File: config.mk
export PLATFORM = ihp-sg13g2
export DESIGN_NAME = lc3b_mem_if
export DESIGN_NICKNAME = d
export VERILOG_FILES = /design/src/rtl/lc3b_pkg.sv /design/src/rtl/lc3b_byte_lane.sv /design/src/rtl/lc3b_mem_if.sv
export SDC_FILE = /design/constraint.sdc
export NUM_CORES = 1
export LEC_CHECK = 0
export ABC_AREA = 1
export BUFFER_PORTS_ARGS = -buffer_cell sg13g2_buf_2
export CORE_ASPECT_RATIO = 0.5
export CORE_MARGIN = 20
export CORE_UTILIZATION = 51
export DETAILED_ROUTE_END_ITERATION = 10
export HOLD_SLACK_MARGIN = 0.06
export PLACE_DENSITY = 0.81
export SYNTH_ARGS = -nofsm -noshare
export SYNTH_HDL_FRONTEND = slang
export SYNTH_SLANG_ARGS = --single-unit
export TNS_END_PERCENT = 1
File: constraint.sdc
create_clock -name clk -period 1.2 [get_ports clk]
set_clock_uncertainty 0.2 [all_clocks]
set_input_delay 0.06 -clock clk [delete_from_list [all_inputs] [get_ports clk]]
set_output_delay 0.06 -clock clk [all_outputs]
set_load 0.1 [all_outputs]
File: src/rtl/lc3b_pkg.sv
// Shared LC-3b definitions: memory-interface states,
// lane-geometry helpers and byte sign extension.
package lc3b_pkg;

    typedef enum logic [1:0] {
        IDLE,
        BUSY,
        RESP
    } state_t;

    // Widest datapath any derivative is expected to use.
    localparam int SEXT_W = 256;

    function automatic int lanes_of(input int dw);
        return dw / 8;
    endfunction

    function automatic int lb_of(input int dw);
        return $clog2(dw / 8);
    endfunction

    function automatic logic [SEXT_W-1:0] sext8(input logic [7:0] b);
        return {{(SEXT_W-8){b[7]}}, b};
    endfunction

endpackage

File: src/rtl/lc3b_byte_lane.sv
// Byte-lane steering: byte enables, store-data replication
// and load-data lane select with sign extension.
module lc3b_byte_lane
    import lc3b_pkg::*;
#(
    parameter int DATA_W = 16,
    parameter int LANES  = DATA_W / 8,
    parameter int LB     = $clog2(LANES)
) (
    input  logic [LB-1:0]     lane,
    input  logic              is_byte,
    input  logic              write,
    input  logic [DATA_W-1:0] wdata,
    input  logic [DATA_W-1:0] rdata,
    output logic [LANES-1:0]  be,
    output logic [DATA_W-1:0] wdata_out,
    output logic [DATA_W-1:0] rdata_out
);

    logic [DATA_W-1:0] shifted;
    logic [SEXT_W-1:0] ext;

    assign shifted = rdata >> {lane, 3'b000};
    assign ext     = sext8(shifted[7:0]);

    // Steer lanes for the access size; stores return no data.
    always_comb begin
        be        = '1;
        wdata_out = wdata;
        rdata_out = rdata;
        if (is_byte) begin
            be = LANES'(1) << lane;
        end
        if (write && is_byte) begin
            wdata_out = {LANES{wdata[7:0]}};
        end
        if (write) begin
            rdata_out = '0;
        end else if (is_byte) begin
            rdata_out = ext[DATA_W-1:0];
        end
    end

endmodule

File: src/rtl/lc3b_mem_if.sv
// LC-3b memory interface: valid/ready request channel to an
// ack-based memory port with lane steering and wait timeout.
module lc3b_mem_if
    import lc3b_pkg::*;
#(
    parameter int DATA_W  = 16,
    parameter int ADDR_W  = 16,
    parameter int TIMEOUT = 15,
    parameter int LANES   = lanes_of(DATA_W),
    parameter int LB      = lb_of(DATA_W)
) (
    input  logic              clk,
    input  logic              reset,
    input  logic              req_valid,
    input  logic              req_write,
    input  logic              req_byte,
    input  logic [ADDR_W-1:0] req_addr,
    input  logic [DATA_W-1:0] req_wdata,
    output logic              req_ready,
    output logic              rsp_valid,
    output logic [DATA_W-1:0] rsp_rdata,
    output logic              rsp_err,
    output logic              mem_en,
    output logic              mem_we,
    output logic [LANES-1:0]  mem_be,
    output logic [ADDR_W-LB-1:0] mem_addr,
    output logic [DATA_W-1:0] mem_wdata,
    input  logic [DATA_W-1:0] mem_rdata,
    input  logic              mem_ack
);

    localparam int CW = $clog2(TIMEOUT + 1);

    state_t            state;
    logic [CW-1:0]     cnt;
    logic [CW-1:0]     cnt_nxt;
    logic              q_write;
    logic              q_byte;
    logic [ADDR_W-1:0] q_addr;
    logic [DATA_W-1:0] q_wdata;
    logic [LANES-1:0]  lane_be;
    logic [DATA_W-1:0] lane_wdata;
    logic [DATA_W-1:0] lane_rdata;
    logic              misaligned;

    lc3b_byte_lane #(
        .DATA_W (DATA_W),
        .LANES  (LANES),
        .LB     (LB)
    ) u_lane (
        .lane      (q_addr[LB-1:0]),
        .is_byte   (q_byte),
        .write     (q_write),
        .wdata     (q_wdata),
        .rdata     (mem_rdata),
        .be        (lane_be),
        .wdata_out (lane_wdata),
        .rdata_out (lane_rdata)
    );

    assign misaligned = !req_byte && (req_addr[LB-1:0] != '0);
    assign cnt_nxt    = (cnt == CW'(TIMEOUT)) ? cnt : cnt + 1'b1;
    assign req_ready  = (state == IDLE);

    // Memory port is driven from the latched request only while
    // mem_en is up, so an asynchronous reset clears it at once.
    assign mem_we    = mem_en & q_write;
    assign mem_be    = mem_en ? lane_be : '0;
    assign mem_addr  = mem_en ? q_addr[ADDR_W-1:LB] : '0;
    assign mem_wdata = mem_en ? lane_wdata : '0;

    // Request FSM: accept, wait for ack or timeout, respond.
    always_ff @(posedge clk or negedge reset) begin
        if (!reset) begin
            state     <= IDLE;
            cnt       <= '0;
            q_write   <= 1'b0;
            q_byte    <= 1'b0;
            q_addr    <= '0;
            q_wdata   <= '0;
            mem_en    <= 1'b0;
            rsp_valid <= 1'b0;
            rsp_err   <= 1'b0;
            rsp_rdata <= '0;
        end else begin
            rsp_valid <= 1'b0;
            case (state)
                IDLE: begin
                    if (req_valid) begin
                        q_write <= req_write;
                        q_byte  <= req_byte;
                        q_addr  <= req_addr;
                        q_wdata <= req_wdata;
                        cnt     <= '0;
                        if (misaligned) begin
                            state     <= RESP;
                            rsp_valid <= 1'b1;
                            rsp_err   <= 1'b1;
                            rsp_rdata <= '0;
                        end else begin
                            state  <= BUSY;
                            mem_en <= 1'b1;
                        end
                    end
                end
                BUSY: begin
                    cnt <= cnt_nxt;
                    if (mem_ack) begin
                        state     <= RESP;
                        mem_en    <= 1'b0;
                        rsp_valid <= 1'b1;
                        rsp_err   <= 1'b0;
                        rsp_rdata <= lane_rdata;
                    end else if (cnt_nxt == CW'(TIMEOUT)) begin
                        state     <= RESP;
                        mem_en    <= 1'b0;
                        rsp_valid <= 1'b1;
                        rsp_err   <= 1'b1;
                        rsp_rdata <= '0;
                    end
                end
                RESP: begin
                    state <= IDLE;
                end
                default: begin
                    state  <= IDLE;
                    mem_en <= 1'b0;
                end
            endcase
        end
    end

endmodule
File: ihp-sg13g2_excerpts/config.mk
# Excerpt of ihp-sg13g2/config.mk
# A value set with ?= is a default, which the design's own settings replace.
export DONT_USE_CELLS += \
sg13g2_lgcp_1 \
sg13g2_sighold \
sg13g2_slgcp_1 \
sg13g2_dfrbp_2
export MIN_ROUTING_LAYER    ?= Metal2
export MAX_ROUTING_LAYER    ?= Metal5
File: ihp-sg13g2_excerpts/tech.lef
# Excerpt of ihp-sg13g2/lef/sg13g2_tech.lef
LAYER Metal1
  TYPE ROUTING ;
  DIRECTION HORIZONTAL ;
  PITCH 0.42 ;
  WIDTH 0.16 ;
END Metal1
LAYER Metal2
  TYPE ROUTING ;
  DIRECTION VERTICAL ;
  PITCH 0.48 ;
  WIDTH 0.20 ;
END Metal2
LAYER Metal3
  TYPE ROUTING ;
  DIRECTION HORIZONTAL ;
  PITCH 0.42 ;
  WIDTH 0.20 ;
END Metal3
LAYER Metal4
  TYPE ROUTING ;
  DIRECTION VERTICAL ;
  PITCH 0.48 ;
  WIDTH 0.20 ;
END Metal4
LAYER Metal5
  TYPE ROUTING ;
  DIRECTION HORIZONTAL ;
  PITCH 0.42 ;
  WIDTH 0.20 ;
END Metal5
# Excerpt of ihp-sg13g2/lef/sg13g2_stdcell.lef
SITE CoreSite
  CLASS CORE ;
  SIZE 0.48 BY 3.78 ;
END CoreSite
File: ihp-sg13g2_excerpts/setRC.tcl
# Excerpt of ihp-sg13g2/setRC.tcl
# Resistance in kohm and capacitance in pF, per um of wire. Final timing uses extracted values instead.
set_layer_rc -layer Metal2 -resistance 2.53519E-03 -capacitance 1.69121E-04
set_layer_rc -layer Metal3 -resistance 1.54329E-03 -capacitance 1.82832E-04
set_layer_rc -layer Metal4 -resistance 6.31424E-04 -capacitance 1.66454E-04
set_layer_rc -layer Metal5 -resistance 6.84051E-04 -capacitance 8.57431E-05
set_wire_rc -signal -resistance 2.07259E-03 -capacitance 1.73072E-04
set_wire_rc -clock -resistance 2.48603E-03 -capacitance 1.44812E-04
File: ihp-sg13g2_excerpts/cells.lib
/* An excerpt, not the whole library; the values are those that the flow read. Cells: for some kinds
   of gate, the type with the most total area after synthesis of the first run. Some cells of the
   worst setup path after layout of the first run are included. Delay tables are given for some arcs
   of that path, cut to the rows and columns near its slews and loads. Of an arc's conditions, only
   those that set its delay on the path are kept. Other cells, attributes and tables are omitted. */
/* ihp-sg13g2/lib/sg13g2_stdcell_typ_1p20V_25C.lib */
library (sg13g2_stdcell_typ_1p20V_25C) {
  delay_model : table_lookup;
  capacitive_load_unit (1,pf);
  leakage_power_unit : "1pW";
  time_unit : "1ns";
  voltage_unit : "1V";
  input_threshold_pct_fall : 50;
  input_threshold_pct_rise : 50;
  nom_temperature : 25;
  nom_voltage : 1.2;
  output_threshold_pct_fall : 50;
  output_threshold_pct_rise : 50;
  slew_lower_threshold_pct_fall : 20;
  slew_lower_threshold_pct_rise : 20;
  slew_upper_threshold_pct_fall : 80;
  slew_upper_threshold_pct_rise : 80;
  operating_conditions (sg13g2_stdcell_typ_1p20V_25C) {
    process : 1;
    temperature : 25;
    voltage : 1.2;
  }
  lu_table_template (TIMING_DELAY_7x7ds1) {
    variable_1 : input_net_transition;
    variable_2 : total_output_net_capacitance;
  }
  cell (sg13g2_a21oi_2) {
    area : 14.5152;
    pin (Y) {
      direction : "output";
      function : "!((A1*A2)+B1)";
      max_capacitance : 0.6;
      timing () {
        related_pin : "B1";
        timing_sense : negative_unate;
        timing_type : combinational;
        when : "(A1 * !A2)";
        cell_fall (TIMING_DELAY_7x7ds1) {
          index_1 ("0.0966, 0.174");
          index_2 ("0.001, 0.0468");
          values ( \
            "0.0394624, 0.119988", \
            "0.0497939, 0.154382" \
          );
        }
      }
    }
    pin (A1) {
      direction : "input";
      capacitance : 0.00581304;
    }
    pin (A2) {
      direction : "input";
      capacitance : 0.00608028;
    }
    pin (B1) {
      direction : "input";
      capacitance : 0.00564011;
    }
  }
  cell (sg13g2_buf_1) {
    area : 7.2576;
    pin (X) {
      direction : "output";
      function : "A";
      max_capacitance : 0.3;
      timing () {
        related_pin : "A";
        timing_sense : positive_unate;
        timing_type : combinational;
        cell_fall (TIMING_DELAY_7x7ds1) {
          index_1 ("0.0186, 0.0966, 0.174");
          index_2 ("0.0234, 0.039");
          values ( \
            "0.107891, 0.142774", \
            "0.142136, 0.177085", \
            "0.163464, 0.198522" \
          );
        }
      }
    }
    pin (A) {
      direction : "input";
      capacitance : 0.00226339;
    }
  }
  cell (sg13g2_buf_16) {
    area : 45.36;
    pin (X) {
      direction : "output";
      function : "A";
      max_capacitance : 4.8;
      timing () {
        related_pin : "A";
        timing_sense : positive_unate;
        timing_type : combinational;
        cell_fall (TIMING_DELAY_7x7ds1) {
          index_1 ("0.0186, 0.0966");
          index_2 ("0.001, 0.3744, 0.624");
          values ( \
            "0.0631229, 0.12956, 0.165312", \
            "0.100157, 0.167888, 0.203552" \
          );
        }
      }
    }
    pin (A) {
      direction : "input";
      capacitance : 0.0170499;
    }
  }
  cell (sg13g2_dfrbpq_1) {
    area : 48.9888;
    cell_leakage_power : 510.516;
    pin (Q) {
      direction : "output";
      function : "IQ";
      max_capacitance : 0.3;
    }
    pin (CLK) {
      direction : "input";
      capacitance : 0.00276968;
    }
    pin (D) {
      direction : "input";
      capacitance : 0.00141962;
    }
    pin (RESET_B) {
      direction : "input";
      capacitance : 0.00508666;
    }
    ff (IQ,IQN) {
      clear : "RESET_B'";
      clocked_on : "CLK";
      next_state : "D";
    }
  }
  cell (sg13g2_dfrbpq_2) {
    area : 50.8032;
    pin (Q) {
      direction : "output";
      function : "IQ";
      max_capacitance : 0.6;
      timing () {
        related_pin : "CLK";
        timing_sense : non_unate;
        timing_type : rising_edge;
        cell_rise (TIMING_DELAY_7x7ds1) {
          index_1 ("0.0186, 0.0966");
          index_2 ("0.001, 0.0468");
          values ( \
            "0.167479, 0.239245", \
            "0.205028, 0.276785" \
          );
        }
      }
    }
    pin (CLK) {
      direction : "input";
      capacitance : 0.00277906;
    }
    pin (D) {
      direction : "input";
      capacitance : 0.00142328;
    }
    pin (RESET_B) {
      direction : "input";
      capacitance : 0.00513072;
    }
    ff (IQ,IQN) {
      clear : "RESET_B'";
      clocked_on : "CLK";
      next_state : "D";
    }
  }
  cell (sg13g2_mux2_1) {
    area : 18.144;
    cell_leakage_power : 246.339;
    pin (X) {
      direction : "output";
      function : "(!S*A0)+(S*A1)";
      max_capacitance : 0.3;
    }
    pin (A0) {
      direction : "input";
      capacitance : 0.00278055;
    }
    pin (A1) {
      direction : "input";
      capacitance : 0.00288461;
    }
    pin (S) {
      direction : "input";
      capacitance : 0.00505031;
    }
  }
  cell (sg13g2_nand2_1) {
    area : 7.2576;
    cell_leakage_power : 81.2456;
    pin (Y) {
      direction : "output";
      function : "!(A*B)";
      max_capacitance : 0.3;
    }
    pin (A) {
      direction : "input";
      capacitance : 0.00288593;
    }
    pin (B) {
      direction : "input";
      capacitance : 0.00297812;
    }
  }
  cell (sg13g2_nand2_2) {
    area : 10.8864;
    pin (Y) {
      direction : "output";
      function : "!(A*B)";
      max_capacitance : 0.6;
      timing () {
        related_pin : "B";
        timing_sense : negative_unate;
        timing_type : combinational;
        cell_fall (TIMING_DELAY_7x7ds1) {
          index_1 ("0.0186, 0.0966, 0.174");
          index_2 ("0.001, 0.0468");
          values ( \
            "0.0335398, 0.133185", \
            "0.0573555, 0.170153", \
            "0.0707263, 0.201703" \
          );
        }
      }
    }
    pin (A) {
      direction : "input";
      capacitance : 0.00559162;
    }
    pin (B) {
      direction : "input";
      capacitance : 0.00571313;
    }
  }
  cell (sg13g2_o21ai_1) {
    area : 9.072;
    pin (Y) {
      direction : "output";
      function : "!((A1+A2)*B1)";
      max_capacitance : 0.3;
      timing () {
        related_pin : "A2";
        timing_sense : negative_unate;
        timing_type : combinational;
        cell_rise (TIMING_DELAY_7x7ds1) {
          index_1 ("0.0966, 0.174");
          index_2 ("0.001, 0.0234, 0.039");
          values ( \
            "0.0878974, 0.251992, 0.359716", \
            "0.108542, 0.286795, 0.394957" \
          );
        }
      }
    }
    pin (A1) {
      direction : "input";
      capacitance : 0.00337155;
    }
    pin (A2) {
      direction : "input";
      capacitance : 0.0033406;
    }
    pin (B1) {
      direction : "input";
      capacitance : 0.00320963;
    }
  }
}
Word-level counts from Yosys, hierarchy flattened

Cells that the tools add are included.
W data, S select, Z words.

Logic and storage cells: 68
Flip-flop bits (word level): 59

Muxes and demuxes: 35
Equal/unequal tests: 8
Reductions and logical operators: 10
$add $sub $neg: 1
Shifts and indexed selects: 2
Bitwise gates (word level): 2

Operator list:

| operator              | count |
|---|---|
| $mux W16              | 8 |
| $pmux W16 S2          | 1 |
| $shr A16 B4 Y8        | 1 |
| $mux W15              | 1 |
| $mux W1               | 12 |
| $mux W2               | 6 |
| $eq A4 B4 Y1 const B  | 2 |
| $mux W4               | 2 |
| $pmux W4 S2           | 1 |
| $reduce_and A4 Y1     | 2 |
| $reduce_and A2 Y1     | 3 |
| $add A4 B1 Y4 const B | 1 |
| $ne A2 B2 Y1 const B  | 2 |
| $pmux W1 S2           | 2 |
| $pmux W2 S2           | 1 |
| $ne A3 B3 Y1 const B  | 1 |
| $pmux W1 S3           | 1 |
| $eq A2 B1 Y1 const B  | 1 |
| $eq A2 B2 Y1 const B  | 1 |
| $logic_and A1 B1 Y1   | 2 |
| $logic_not A2 Y1      | 1 |
| $ne A2 B1 Y1 const B  | 1 |
| $reduce_bool A2 Y1    | 1 |
| $shl A1 B1 Y2 const A | 1 |
| 3 further kinds       | 3 |

Depth between registers and ports, before layout

Gate-level depths: netlist of the first run.

Depth after elaboration: 6
Depth in mapped cells: 8

Hierarchy

From an unflattened synthesis of the first run, not the netlist that was laid out.

Cell total of the unflattened synthesis: 340
Area, all modules: 5,510.3 sq um

Modules (own cells, without submodules):

| module         | cells each | times used | area an instance (sq um) |
|---|---|---|---|
| lc3b_mem_if    | 267        | 1          | 4,824.5 |
| lc3b_byte_lane | 73         | 1          | 685.8 |

Worst setup path before layout of the first run

Ideal clock, no wire load.

Path kind: register to output
Start: register mem_en
End: output mem_wdata[10]
Cell stages (with the launch flop): 5
Arrival: 1,510 ps
Slack: -570 ps
Required time: 940 ps
Cell sequence: dfrbpq_1 -> buf_1 -> buf_1 -> o21ai_1 -> a21oi_1

Word-level cells in the longest chain between the ends: 1

Ends and longest elaborated chain:

| element                | line               | RTL |
|---|---|---|
| from (decl)            | lc3b_mem_if.sv:23  | `output logic mem_en,` |
| from (signal assigned) | lc3b_mem_if.sv:81  | `mem_en <= 1'b0;` |
| from (signal assigned) | lc3b_mem_if.sv:102 | `mem_en <= 1'b1;` |
| from (signal assigned) | lc3b_mem_if.sv:110 | `mem_en <= 1'b0;` |
| $mux W16               | lc3b_mem_if.sv:70  | `assign mem_wdata = mem_en ? lane_wdata : '0;` |
| to (decl)              | lc3b_mem_if.sv:27  | `output logic [DATA_W-1:0] mem_wdata,` |

No other way between the ends.

Worst setup path after layout of the first run

Start: register q_byte
End: output mem_wdata[8]

Word-level cells in the longest chain between the ends: 3

Ends and longest elaborated chain:

| element                | line                 | RTL |
|---|---|---|
| from (decl)            | lc3b_mem_if.sv:38    | `logic q_byte;` |
| from (signal assigned) | lc3b_mem_if.sv:91    | `q_byte <= req_byte;` |
| $logic_and A1 B1 Y1    | lc3b_byte_lane.sv:34 | `if (write && is_byte) begin` |
| $mux W16               | lc3b_byte_lane.sv:34 |  |
| $mux W16               | lc3b_mem_if.sv:70    |  |

No other way between the ends.

Cells and area after synthesis of the first run, for the excerpt's cell types

Cells by type:

| library cell     | count | area (sq um) |
|---|---|---|
| dfrbpq_1         | 59    | 2,890.3 |
| nand2_1          | 76    | 551.6 |
| mux2_1           | 24    | 435.5 |
| nand2_2          | 31    | 337.5 |
| o21ai_1          | 23    | 208.7 |
| buf_1            | 7     | 50.8 |
| other types (11) | 111   | 841.9 |
| all cells        | 331   | 5,316.2 |

Slew, load and delay along the final worst setup path of the first run

With extracted wires. A load is pins plus wire; the timer also models wire resistance, so a delay can differ from the table's value at that load.

Path kind: register to output
Launch clock arrival: 0.2844 ns

Arcs:

| library cell | arc      | transitions  | input wire delay (ns) | slew at the input (ns) | output load (pF) | arc delay (ns) |
|---|---|---|---|---|---|---|
| dfrbpq_2     | CLK to Q | rise to rise | 0.0000                | 0.0281                 | 0.0160           | 0.1955 |
| nand2_2      | B to Y   | rise to fall | 0.0004                | 0.0455                 | 0.0168           | 0.0775 |
| buf_1        | A to X   | fall to fall | 0.0002                | 0.0629                 | 0.0382           | 0.1596 |
| o21ai_1      | A2 to Y  | fall to rise | 0.0009                | 0.1236                 | 0.0116           | 0.1753 |
| a21oi_2      | B1 to Y  | rise to fall | 0.0002                | 0.1542                 | 0.0198           | 0.0874 |
| buf_16       | A to X   | fall to fall | 0.0003                | 0.0877                 | 0.1068           | 0.1135 |

Arrival: 1.0985 ns
Required time: 0.9400 ns
Slack: -0.1585 ns

==> results of run 1 <==
==> report_power, final <==
| group | total [mW] | internal, mW | switching, mW |
|---|---|---|---|
| sequential | 4.38 | 3.86 | 0.518 |
| clock | 2.97 | 2.10 | 0.877 |
| combinational | 8.55 | 3.31 | 5.24 |
==> synth_stat cells <==
library cell  instances
nor2_2                4
nand4_1               1
buf_4                 3
o21ai_1              23
a21oi_1              20
buf_1                 7
nand2_2              31
buf_8                 2
inv_1                52
nand2_1              76
mux2_1               24
inv_2                 3
dfrbpq_1             59
buf_2                 1
nor2_1               14
nand2b_1              1
nand3_1              10
==> timing repair <==
item / 4_1_cts / 5_1_grt
endpoints found under the hold margin: 78 / 0
setup buffers: 5 / 1
pin swaps: 4 / 6
gates resized for setup: 53 / 36
setup endpoints to repair: 31 / 55
hold buffers: 53 / 0
==> kinds of logic (layout without fill, tap and decap cells) <==
group | Yosys count | count (layout) | share of synthesized area [%]
muxes | 24 | 24 | 8.19
and+or+nand+nor | 137 | 137 | 21.5
DFF | 59 | 59 | 54.4
buffers and inverters | 68 | 288 | 8.57
AOI/OAI and AO/OA | 43 | 43 | 7.34
==> tightest hold or removal path, delay by kind of cell (launching register included) <==
kind	cells	cell delay [ps]
and+or+nand+nor	2	70
DFF	1	190
==> final cells by class <==
class	instances	area share, %
Multi-Input combinational cell	204	21.8
Clock inverter	5	0.285
Inverter	55	3.82
Timing Repair Buffer	201	35.1
Sequential cell	59	30.4
Clock buffer	27	8.62
==> registers in the layout (all words and copies together) (netlist names) <==
signal / cells
mem_en: 1
q_byte: 1
rsp_rdata: 16
q_addr: 16
rsp_valid: 1
q_wdata: 16
cnt: 4
q_write: 1
state: 2
rsp_err: 1
==> worst max-delay path by stage <==
| stage | from | end | slack [ps] | cells after the start |
|---|---|---|---|---|
| floorplan | state[0]$_DFFE_PN0P_ | q_write$_DFFE_PN0P_ | -110 | 5 |
| global placement | q_byte$_DFFE_PN0P_ | mem_wdata[11] | 120 | 6 |
| detailed placement | cnt[1]$_DFFE_PN0P_ | rsp_rdata[12]$_DFFE_PN0P_ | 60 | 6 |
| CTS | q_byte$_DFFE_PN0P_ | mem_wdata[15] | -110 | 6 |
| global route | q_write$_DFFE_PN0P_ | mem_wdata[12] | -230 | 6 |
| finish | q_byte$_DFFE_PN0P_ | mem_wdata[8] | -160 | 5 |
==> layer usage <==
metal   global-route usage, %  vias up  wire length [um]
Metal5                      0        -                85
Metal2                   33.7     1794             10700
Metal3                   15.2      349              8050
Metal4                   1.82       11              2840
Metal1                      -     1497                 -
==> layout by cell type (no fill, tap or decap), types with 23 or more instances in the layout <==
cell type,n
buf_1,26
buf_16,41
buf_2,86
dfrbpq_1,53
dlygate4sd3_1,53
inv_1,38
mux2_1,24
nand2_1,63
nand2_2,44
o21ai_1,23
==> through the flow <==
stage	total power [mW]	utilization, %	hold WS (ps)
finish	15.9	97.3	96.4
global route	16.3	97.3	112
CTS	14.9	95.1	88.1
detailed placement	11.4	74.4	43.8
global placement	11.2	74.4	38.3
floorplan	8.71	-	-43.0
==> results.md, run 1 <==
* Status: finished with violations
* Failing checks: max-fanout violations, negative setup slack
* Dominant cells by area after synthesis: dfrbpq_1, nand2_1, mux2_1
* Slowest cell on crit path: dfrbpq_2
* Post-detail-place hpwl at just under 10 mm
* Max Cap Viol at 0
* Root buf cell: buf_8
* Num Clock Sinks at a little under 60
* Post-route DRC at 0
* Share of the synthesized area in the top cell type at a little over half
* Area growth syn-to-layout at 79.4%
* # diodes at 0
* Maximum clock frequency at 736 MHz
* Via density at 6.63
* Hold Path Class: reg -> reg
* Slew headroom at 90.4%
* Routed wire length at 21.7 mm
* Wire length per cell at 39.3 um
* Initial antenna violation count at 0
* Hold path depth at 2
* Worst Slack Setup Final at -159 ps
* Layout cell share with drive strength beyond 1 at around 43%
* Post-route cell area at 9540 um2
* Die Ht at between 100 and 150 um
* Register area at 2900 um2
* CP Class: reg -> out
* Clock buffer count from CTS at 17
* Warnings, synthesis at 1
* LEAKAGE at between 150 and 200 nW
* Largest net degree at the start of global routing at 17
* Max-fanout violation count at 1
* Post-Syn Area at 5320 um2
* Worst-path maximum fanout at 4
* Worst hold start: rsp_rdata[6]$_DFFE_PN0P_
* Initial Util at 54.3%
* GPL Wtd Cong at 0.557
* Via count at 3651
* Fill count at 94
* CP Data Required Time at ~940 ps
* Area of the multi-input gates at 2080 um2
* Ports at 108
* RSZ-0062 raised after global routing: true
* Largest delay share family, worst path: buffers and inverters
* CP endpoint kind: output port
* Vias in the first global route at 3386
* Worst Tran Pin Value at 240 ps
* Pwr/cell area at 1670 nW/um2
* CTS tree: built
* Max clock buf depth at 2
* Arrival time of the worst setup path at 1100 ps
* Syn_nets at 385
* Post-synthesis sequential area ratio at between 50% and 60%
* Pre-antenna DRT Iters at 5
* First-pass GRT wire length at approximately 27 mm
* Most area-hungry cell type in the Yosys netlist: dfrbpq_1
* Avg Cell Area, Syn at 16.1 um2
* Total die area at between 20000 and 25000 um2
* Post-Layout Cell Count at between 500 and 600
* Reg2Reg Depth at 6
* DR iter-0 viols at 478
* Fin crit share at 113%
* Cell Chain, Critical Path: nand2_2 > buf_1 > o21ai_1 > a21oi_2 > buf_16
* Post-Syn Instances at 331
* Final setup fails at 34
* R2R Path Start: q_byte$_DFFE_PN0P_
* Global-route usage over all layers at roughly 12%
* H-tree levels at 4
* Post-Place Setup Slack at 64.6 ps
* Worst path max stage delay at 200 ps
* Clk pin slew, worst setup/hold paths at 30 ps
* Placed inst area at 7290 um2
* Hold endpoint: rsp_rdata[6]$_DFFE_PN0P_
* Max Slew Vio Count at 0
* Final hold vios at 0
* Synth unique cells at 17
* Core ar. at 9800 um2
* Max IR drop VDD at 15200 uV
* Critical R2R Capture: rsp_rdata[4]$_DFFE_PN0P_
* FF+latch count, synth at 59
* Total gr overflow at 0
* Crit path buf inv count at 2
* Nets at 592
* I/O Buffers at 107
* CP Launch Type: register
* Worst-skew pair later-pin latency at 290 ps
* Flop2flop setup slack at -60 ps
* Setup TNS at -2030 ps
* Routed Antenna Nets at 0
* Rows at 18
* Post-placement cell count at 460
* Minimum clock period after layout at 1360 ps
* Die width at 184 um
* # Taps at 0
Power figures use the tool's default switching activity.
==> inputs of run 2 (changes only) <==
- REMOVE_ABC_BUFFERS: unset -> 1
==> results.md, run 2 (synthesized netlist as in run 1, its figures left out) <==
* Post-route DRC at 0 (unchanged)
* Worst hold start: rsp_rdata[4]$_DFFE_PN0P_
* # Taps at 0 (unchanged)
* Ports at 108 (unchanged)
* Routed wire length at 22.3 mm (+2.9%)
* Minimum clock period after layout at 1420 ps (+64.1 ps)
* Via density at 6.79 (+2.5%)
* Final hold vios at 0 (unchanged)
* Initial antenna violation count at 0 (unchanged)
* Fin crit share at 119% (+5.3 points)
* Die Ht at 112 um (unchanged)
* Worst Slack Setup Final at -223 ps (-64.1 ps)
* Slowest cell on crit path: dfrbpq_2
* Vias in the first global route at 3302 (-2.5%)
* Max Slew Vio Count at 0 (unchanged)
* Arrival time of the worst setup path at 1160 ps (+60 ps)
* Core ar. at 9800 um2 (unchanged)
* Top flop regs: q_addr x16, q_wdata x16, rsp_rdata x16
* Final hold slack at 87.1 ps (-9.32 ps)
* Die width at 184 um (unchanged)
* Max IR drop VDD at 17900 uV (+18%)
* Total gr overflow at 0 (unchanged)
* Worst path max stage delay at 200 ps (about the same)
* Area growth syn-to-layout at 76.6%
* Routed Antenna Nets at 0 (unchanged)
* CP Class: reg -> out
* Fill count at 135 (+44%)
* CP Data Required Time at 940 ps (about the same)
* Rows at 18 (unchanged)
* Hold Path Class: reg -> reg
* Net Switching at 6.69 mW (+0.83%)
* I/O Buffers at 107 (unchanged)
* Total die area at 20700 um2 (unchanged)
* LEAKAGE at 179 nW (-0.13%)
* CP Launch Type: register
* Clock share of power at 18.2% (-0.5 points)
* Global-route usage over all layers at 12.3% (+0.30 points)
* Layout cell share with drive strength beyond 1 at 43.8% (+0.76 points)
* Wire length per cell at 40.8 um (+3.8%)
* Pre-antenna DRT Iters at 4 (-1)
* Num Clock Sinks at 59 (unchanged)
* CTS tree: built
* Most common cell after layout, fill and taps aside: buf_2
* GPL Wtd Cong at 0.550 (-1.4%)
* Comb pwr share at 53.8% (about the same)
* Worst-path maximum fanout at 7 (+3)
* CP Launch Point: q_byte$_DFFE_PN0P_
* First-pass GRT wire length at 27.1 mm (+0.91%)
* Root buf cell: buf_8
* Reg power frac at 28.0% (+0.5 points)
* Max-fanout violation count at 1 (unchanged)
* RSZ-0062 raised after global routing: true
* Max Cap Viol at 0 (unchanged)
* DR iter-0 viols at 516 (+7.9%)
* Placed inst area at 7170 um2 (-1.8%)
* Pwr/cell area at 1670 nW/um2 (about the same)
* Switching share of power at 42.7% (+0.98 points)
* Commonest cells after routing, fill and taps aside: buf_2, nand2_1, dfrbpq_1, dlygate4sd3_1, nand2_2
* Slew headroom at 90.5% (+0.091 points)
* Pint at 8.98 mW (-3.2%)
* Clock buffer count from CTS at 17 (unchanged)
* Maximum clock frequency at 703 MHz (-4.5%)
* Flop2flop setup slack at -100 ps (-40 ps)
* Overall Power at 15.7 mW (-1.5%)
* Post-route cell area at 9390 um2 (-1.6%)
* Post-detail-place hpwl at 9.46 mm (-4.7%)
* H-tree levels at 4 (unchanged)
* Failing checks: max-fanout violations, negative setup slack
* Initial Util at 54.3% (unchanged)
* Final setup fails at 72 (+110%)
* Worst-skew pair later-pin latency at 290 ps (about the same)
* CP endpoint kind: output port
* # diodes at 0 (unchanged)
* Status: finished with violations
* Nets at 597 (+0.84%)
* Post-Place Setup Slack at 10.8 ps (-53.9 ps)
* Cell Chain, Critical Path: nand2_2 > buf_8 > o21ai_1 > a21oi_2 > buf_16
* Clk pin slew, worst setup/hold paths at 30 ps (about the same)
* Largest net degree at the start of global routing at 17 (unchanged)
* Max clock buf depth at 2 (unchanged)
* Worst Tran Pin Value at 238 ps (-2.29 ps)
* Via count at 3707 (+1.5%)
* R2R Path Start: state[1]$_DFFE_PN0P_
[run 2: cell types whose count changed in the layout (fill, tap and decap cells not counted), sizes merged]
cell / delta
buf: -5
[run 2: stage by stage]
stage          instances  utilization [%]  TNS (ps)
6_report             546             95.8     -4350
5_1_grt              546             95.8     -7120
4_1_cts              540             92.8      -691
3_5_place_dp         462             73.1         0
3_3_place_gp         462             73.1         0
2_1_floorplan        318                -    -48550
[run 2: path summary, 6_finish.rpt]
kind	end	cells after the start
setup / recovery	mem_wdata[9]	5
hold / removal	rsp_rdata[4]$_DFFE_PN0P_	2
setup reg to reg	rsp_rdata[15]$_DFFE_PN0P_	7
hold reg to reg	rsp_rdata[4]$_DFFE_PN0P_	2
max in group asynchronous	q_addr[7]$_DFFE_PN0P_	4
min in group asynchronous	q_wdata[6]$_DFFE_PN0P_	2
[run 2: power by group through the flow]
| stage | Sequential (mW) | Combinational (mW) | Clock [mW] |
|---|---|---|---|
| 4_1_cts | 4.23 | 7.51 | 2.76 |
| 5_1_grt | 4.43 | 8.65 | 2.93 |
| 3_3_place_gp | 4.21 | 6.71 | 0 |
| 6_report | 4.39 | 8.42 | 2.85 |
| 2_1_floorplan | 4.99 | 3.50 | 0 |
| 3_5_place_dp | 4.24 | 6.80 | 0 |
[run 2: what timing repair did]
action                                  CTS  global route
endpoints found under the setup margin   36            81
setup buffers                             3             6
resized for setup                        57            52
pin swaps                                 3             5
hold endpoints to repair                 80             0
hold buffers                             53             0
[run 2: layout make-up]
class,count,area (um2),area share (%)
Clock inverter,5,27.2,0.290
Sequential cell,59,2900,30.9
Timing Repair Buffer,206,3270,34.9
Multi-Input combinational cell,204,2070,22.0
Inverter,55,372,3.96
Clock buffer,17,749,7.98
[run 2: per-layer routing]
metal / up-vias / global-route usage, % / routed length (um)
Metal5: - / 0.119 / 82
Metal2: 1771 / 34.4 / 10400
Metal1: 1499 / - / -
Metal4: 15 / 2.54 / 3650
Metal3: 422 / 15.1 / 8190
[run 2: critical path, delay by kind of cell (launching register included)]
family | cells | cell delay [ps]
buffers and inverters | 2 | 240
DFF | 1 | 200
AOI/OAI and AO/OA | 2 | 300
and+or+nand+nor | 1 | 110
==> inputs of run 3 (changes only) <==
- CELL_PAD_IN_SITES_DETAIL_PLACEMENT: unset -> 1
- CELL_PAD_IN_SITES_GLOBAL_PLACEMENT: unset -> 2
- CORE_UTILIZATION: 51 -> 32
- MAX_ROUTING_LAYER: unset -> Metal4
==> results.md, run 3 (synthesized netlist as in run 1, its figures left out) <==
* Die Ht at 131 um (+17%)
* Worst-path maximum fanout at 8 (+1)
* Num Clock Sinks at 59 (unchanged)
* Slowest cell on crit path: dfrbpq_2
* Worst Tran Pin Value at 233 ps (-4.96 ps)
* Fill count at 964 (+610%)
* GPL Wtd Cong at 0.636 (+16%)
* Most common cell after layout, fill and taps aside: buf_2
* Initial antenna violation count at 0 (unchanged)
* CP endpoint kind: output port
* RSZ-0062 raised after global routing: true
* Core ar. at 15800 um2 (+61%)
* DR iter-0 viols at 136 (-74%)
* Hold Path Class: reg -> reg
* Initial Util at 33.6% (-21 points)
* Vias in the first global route at 3127 (-5.3%)
* LEAKAGE at 458 nW (+160%)
* Cell Chain, Critical Path: nand2_2 > buf_8 > o21ai_1 > a21oi_2 > buf_16
* Comb pwr share at 53.8% (about the same)
* Post-detail-place hpwl at 10.5 mm (+11%)
* First-pass GRT wire length at 23.4 mm (-14%)
* Post-route DRC at 0 (unchanged)
* Routed wire length at 15.7 mm (-29%)
* Post-Place Setup Slack at 11.2 ps (+0.438 ps)
* Hold path depth at 2 (unchanged)
* Switching share of power at 39.5% (-3.2 points)
* Max clock buf depth at 2 (unchanged)
* Global-route usage over all layers at 9.86% (-2.4 points)
* Status: finished with violations
* Max-fanout violation count at 1 (unchanged)
* Max Slew Vio Count at 0 (unchanged)
* Ports at 108 (unchanged)
* CP Data Required Time at 940 ps (about the same)
* Worst Slack Setup Final at -136 ps (+86.9 ps)
* Final setup fails at 9 (-88%)
* Top flop regs: q_addr x16, q_wdata x16, rsp_rdata x16
* Clock buffer count from CTS at 17 (unchanged)
* Slew headroom at 90.7% (+0.20 points)
* Maximum clock frequency at 749 MHz (+6.5%)
* Max Cap Viol at 0 (unchanged)
* Area growth syn-to-layout at 78.2%
* Wire length per cell at 28.5 um (-30%)
* Flop2flop setup slack at 30 ps (+130 ps)
* Arrival time of the worst setup path at 1080 ps (-80 ps)
* Pint at 9.15 mW (+1.9%)
* Reg2Reg Depth at 8 (+1)
* Worst path max stage delay at 190 ps (about the same)
* # Taps at 0 (unchanged)
* Worst-skew pair later-pin latency at 290 ps (about the same)
* Net Switching at 5.98 mW (-11%)
* Commonest cells after routing, fill and taps aside: buf_2, nand2_1, dfrbpq_1, dlygate4sd3_1, inv_1
* Root buf cell: buf_8
* Clock share of power at 18.2% (about the same)
* H-tree levels at 4 (unchanged)
* Reg power frac at 28.0% (about the same)
* Routed Antenna Nets at 0 (unchanged)
* CP Launch Type: register
* Failing checks: max-fanout violations, negative setup slack
* Layout cell share with drive strength beyond 1 at 40.5% (-3.3 points)
* Total gr overflow at 0 (unchanged)
* Pre-antenna DRT Iters at 4 (unchanged)
* # diodes at 0 (unchanged)
* Die width at 222 um (+21%)
* Minimum clock period after layout at 1340 ps (-86.9 ps)
* CTS tree: built
* Rows at 23 (+5)
* Largest net degree at the start of global routing at 17 (unchanged)
* Max IR drop VDD at 20500 uV (+14%)
* Via density at 5.24 (-23%)
* Nets at 604 (+1.2%)
* Overall Power at 15.1 mW (-3.4%)
* Clk pin slew, worst setup/hold paths at 30 ps (about the same)
* CP Class: reg -> out
* Fin crit share at 111% (-7.2 points)
* I/O Buffers at 107 (unchanged)
* Total die area at 29100 um2 (+41%)
* Final hold vios at 0 (unchanged)
* Pwr/cell area at 1600 nW/um2 (-4.3%)
* Via count at 2900 (-22%)
run 3: changes by cell type in the layout (fill, tap and decap cells not counted), moves of 7 or more:
cell,change
nand2_2,-8
inv_4,-8
inv_1,+8
nand2_1,+8
buf_1,+7
buf_8,-9
run 3: repair_timing:
item                                   in CTS  in global routing
resized for setup                          36                 27
endpoints found under the hold margin      83                  0
hold buffers                               53                  0
setup buffers                               3                  5
setup endpoints to repair                  31                 51
pin swaps                                   3                  7
run 3: area by class of cell:
class	instances	area, um2	share of cell area, %
clock buffer	17	749	7.91
clock inverter	5	27.2	0.287
inverter	55	328	3.47
multi-input combinational	204	2050	21.6
sequential	59	2900	30.6
timing repair buffer	213	3420	36.1
run 3: power groups by stage:
stage	logic [mW]	registers, mW	clock network (mW)
floorplan	3.50	4.99	0
global placement	7.39	4.19	0
detailed placement	7.48	4.20	0
CTS	7.91	4.20	2.78
global route	8.47	4.31	2.87
finish	8.14	4.24	2.75
run 3: final timing paths:
check,startpoint,endpoint
max in group asynchronous,reset,q_addr[1]$_DFFE_PN0P_
worst max register to register,state[1]$_DFFE_PN0P_,rsp_rdata[12]$_DFFE_PN0P_
worst max-delay path,q_write$_DFFE_PN0P_,mem_wdata[14]
min in group asynchronous,reset,q_wdata[13]$_DFFE_PN0P_
worst min register to register,rsp_rdata[8]$_DFFE_PN0P_,rsp_rdata[8]$_DFFE_PN0P_
worst min-delay path,rsp_rdata[8]$_DFFE_PN0P_,rsp_rdata[8]$_DFFE_PN0P_
run 3: critical path, delay by kind of cell, from the launching register on:
kind,cells,cell delay (ps)
AO/OA/AOI/OAI,2,250
AND/OR/NAND/NOR,1,110
buffers and inverters,2,240
flip-flops,1,190
run 3: stage by stage:
step	util, %	setup TNS [ps]	area, um2	instances	hold WS, ps
floorplan	-	-48550	5170	318	-43.0
global placement	47.4	0	7500	470	44.3
detailed placement	47.4	0	7500	470	48.1
CTS	59.1	-889	9340	548	87.5
global route	59.9	-1900	9470	553	96.6
finish	59.9	-713	9470	553	84.7
run 3: metal layers:
layer   vias to the layer above  wire length [um]  share of wire (%)  track usage, %
Metal3                       43              5630                 36            9.63
Metal1                     1513                 -                  -               -
Metal5                        -                 0                  0               -
Metal2                     1344              9800                 62            20.0
Metal4                        0               315                2.0               0
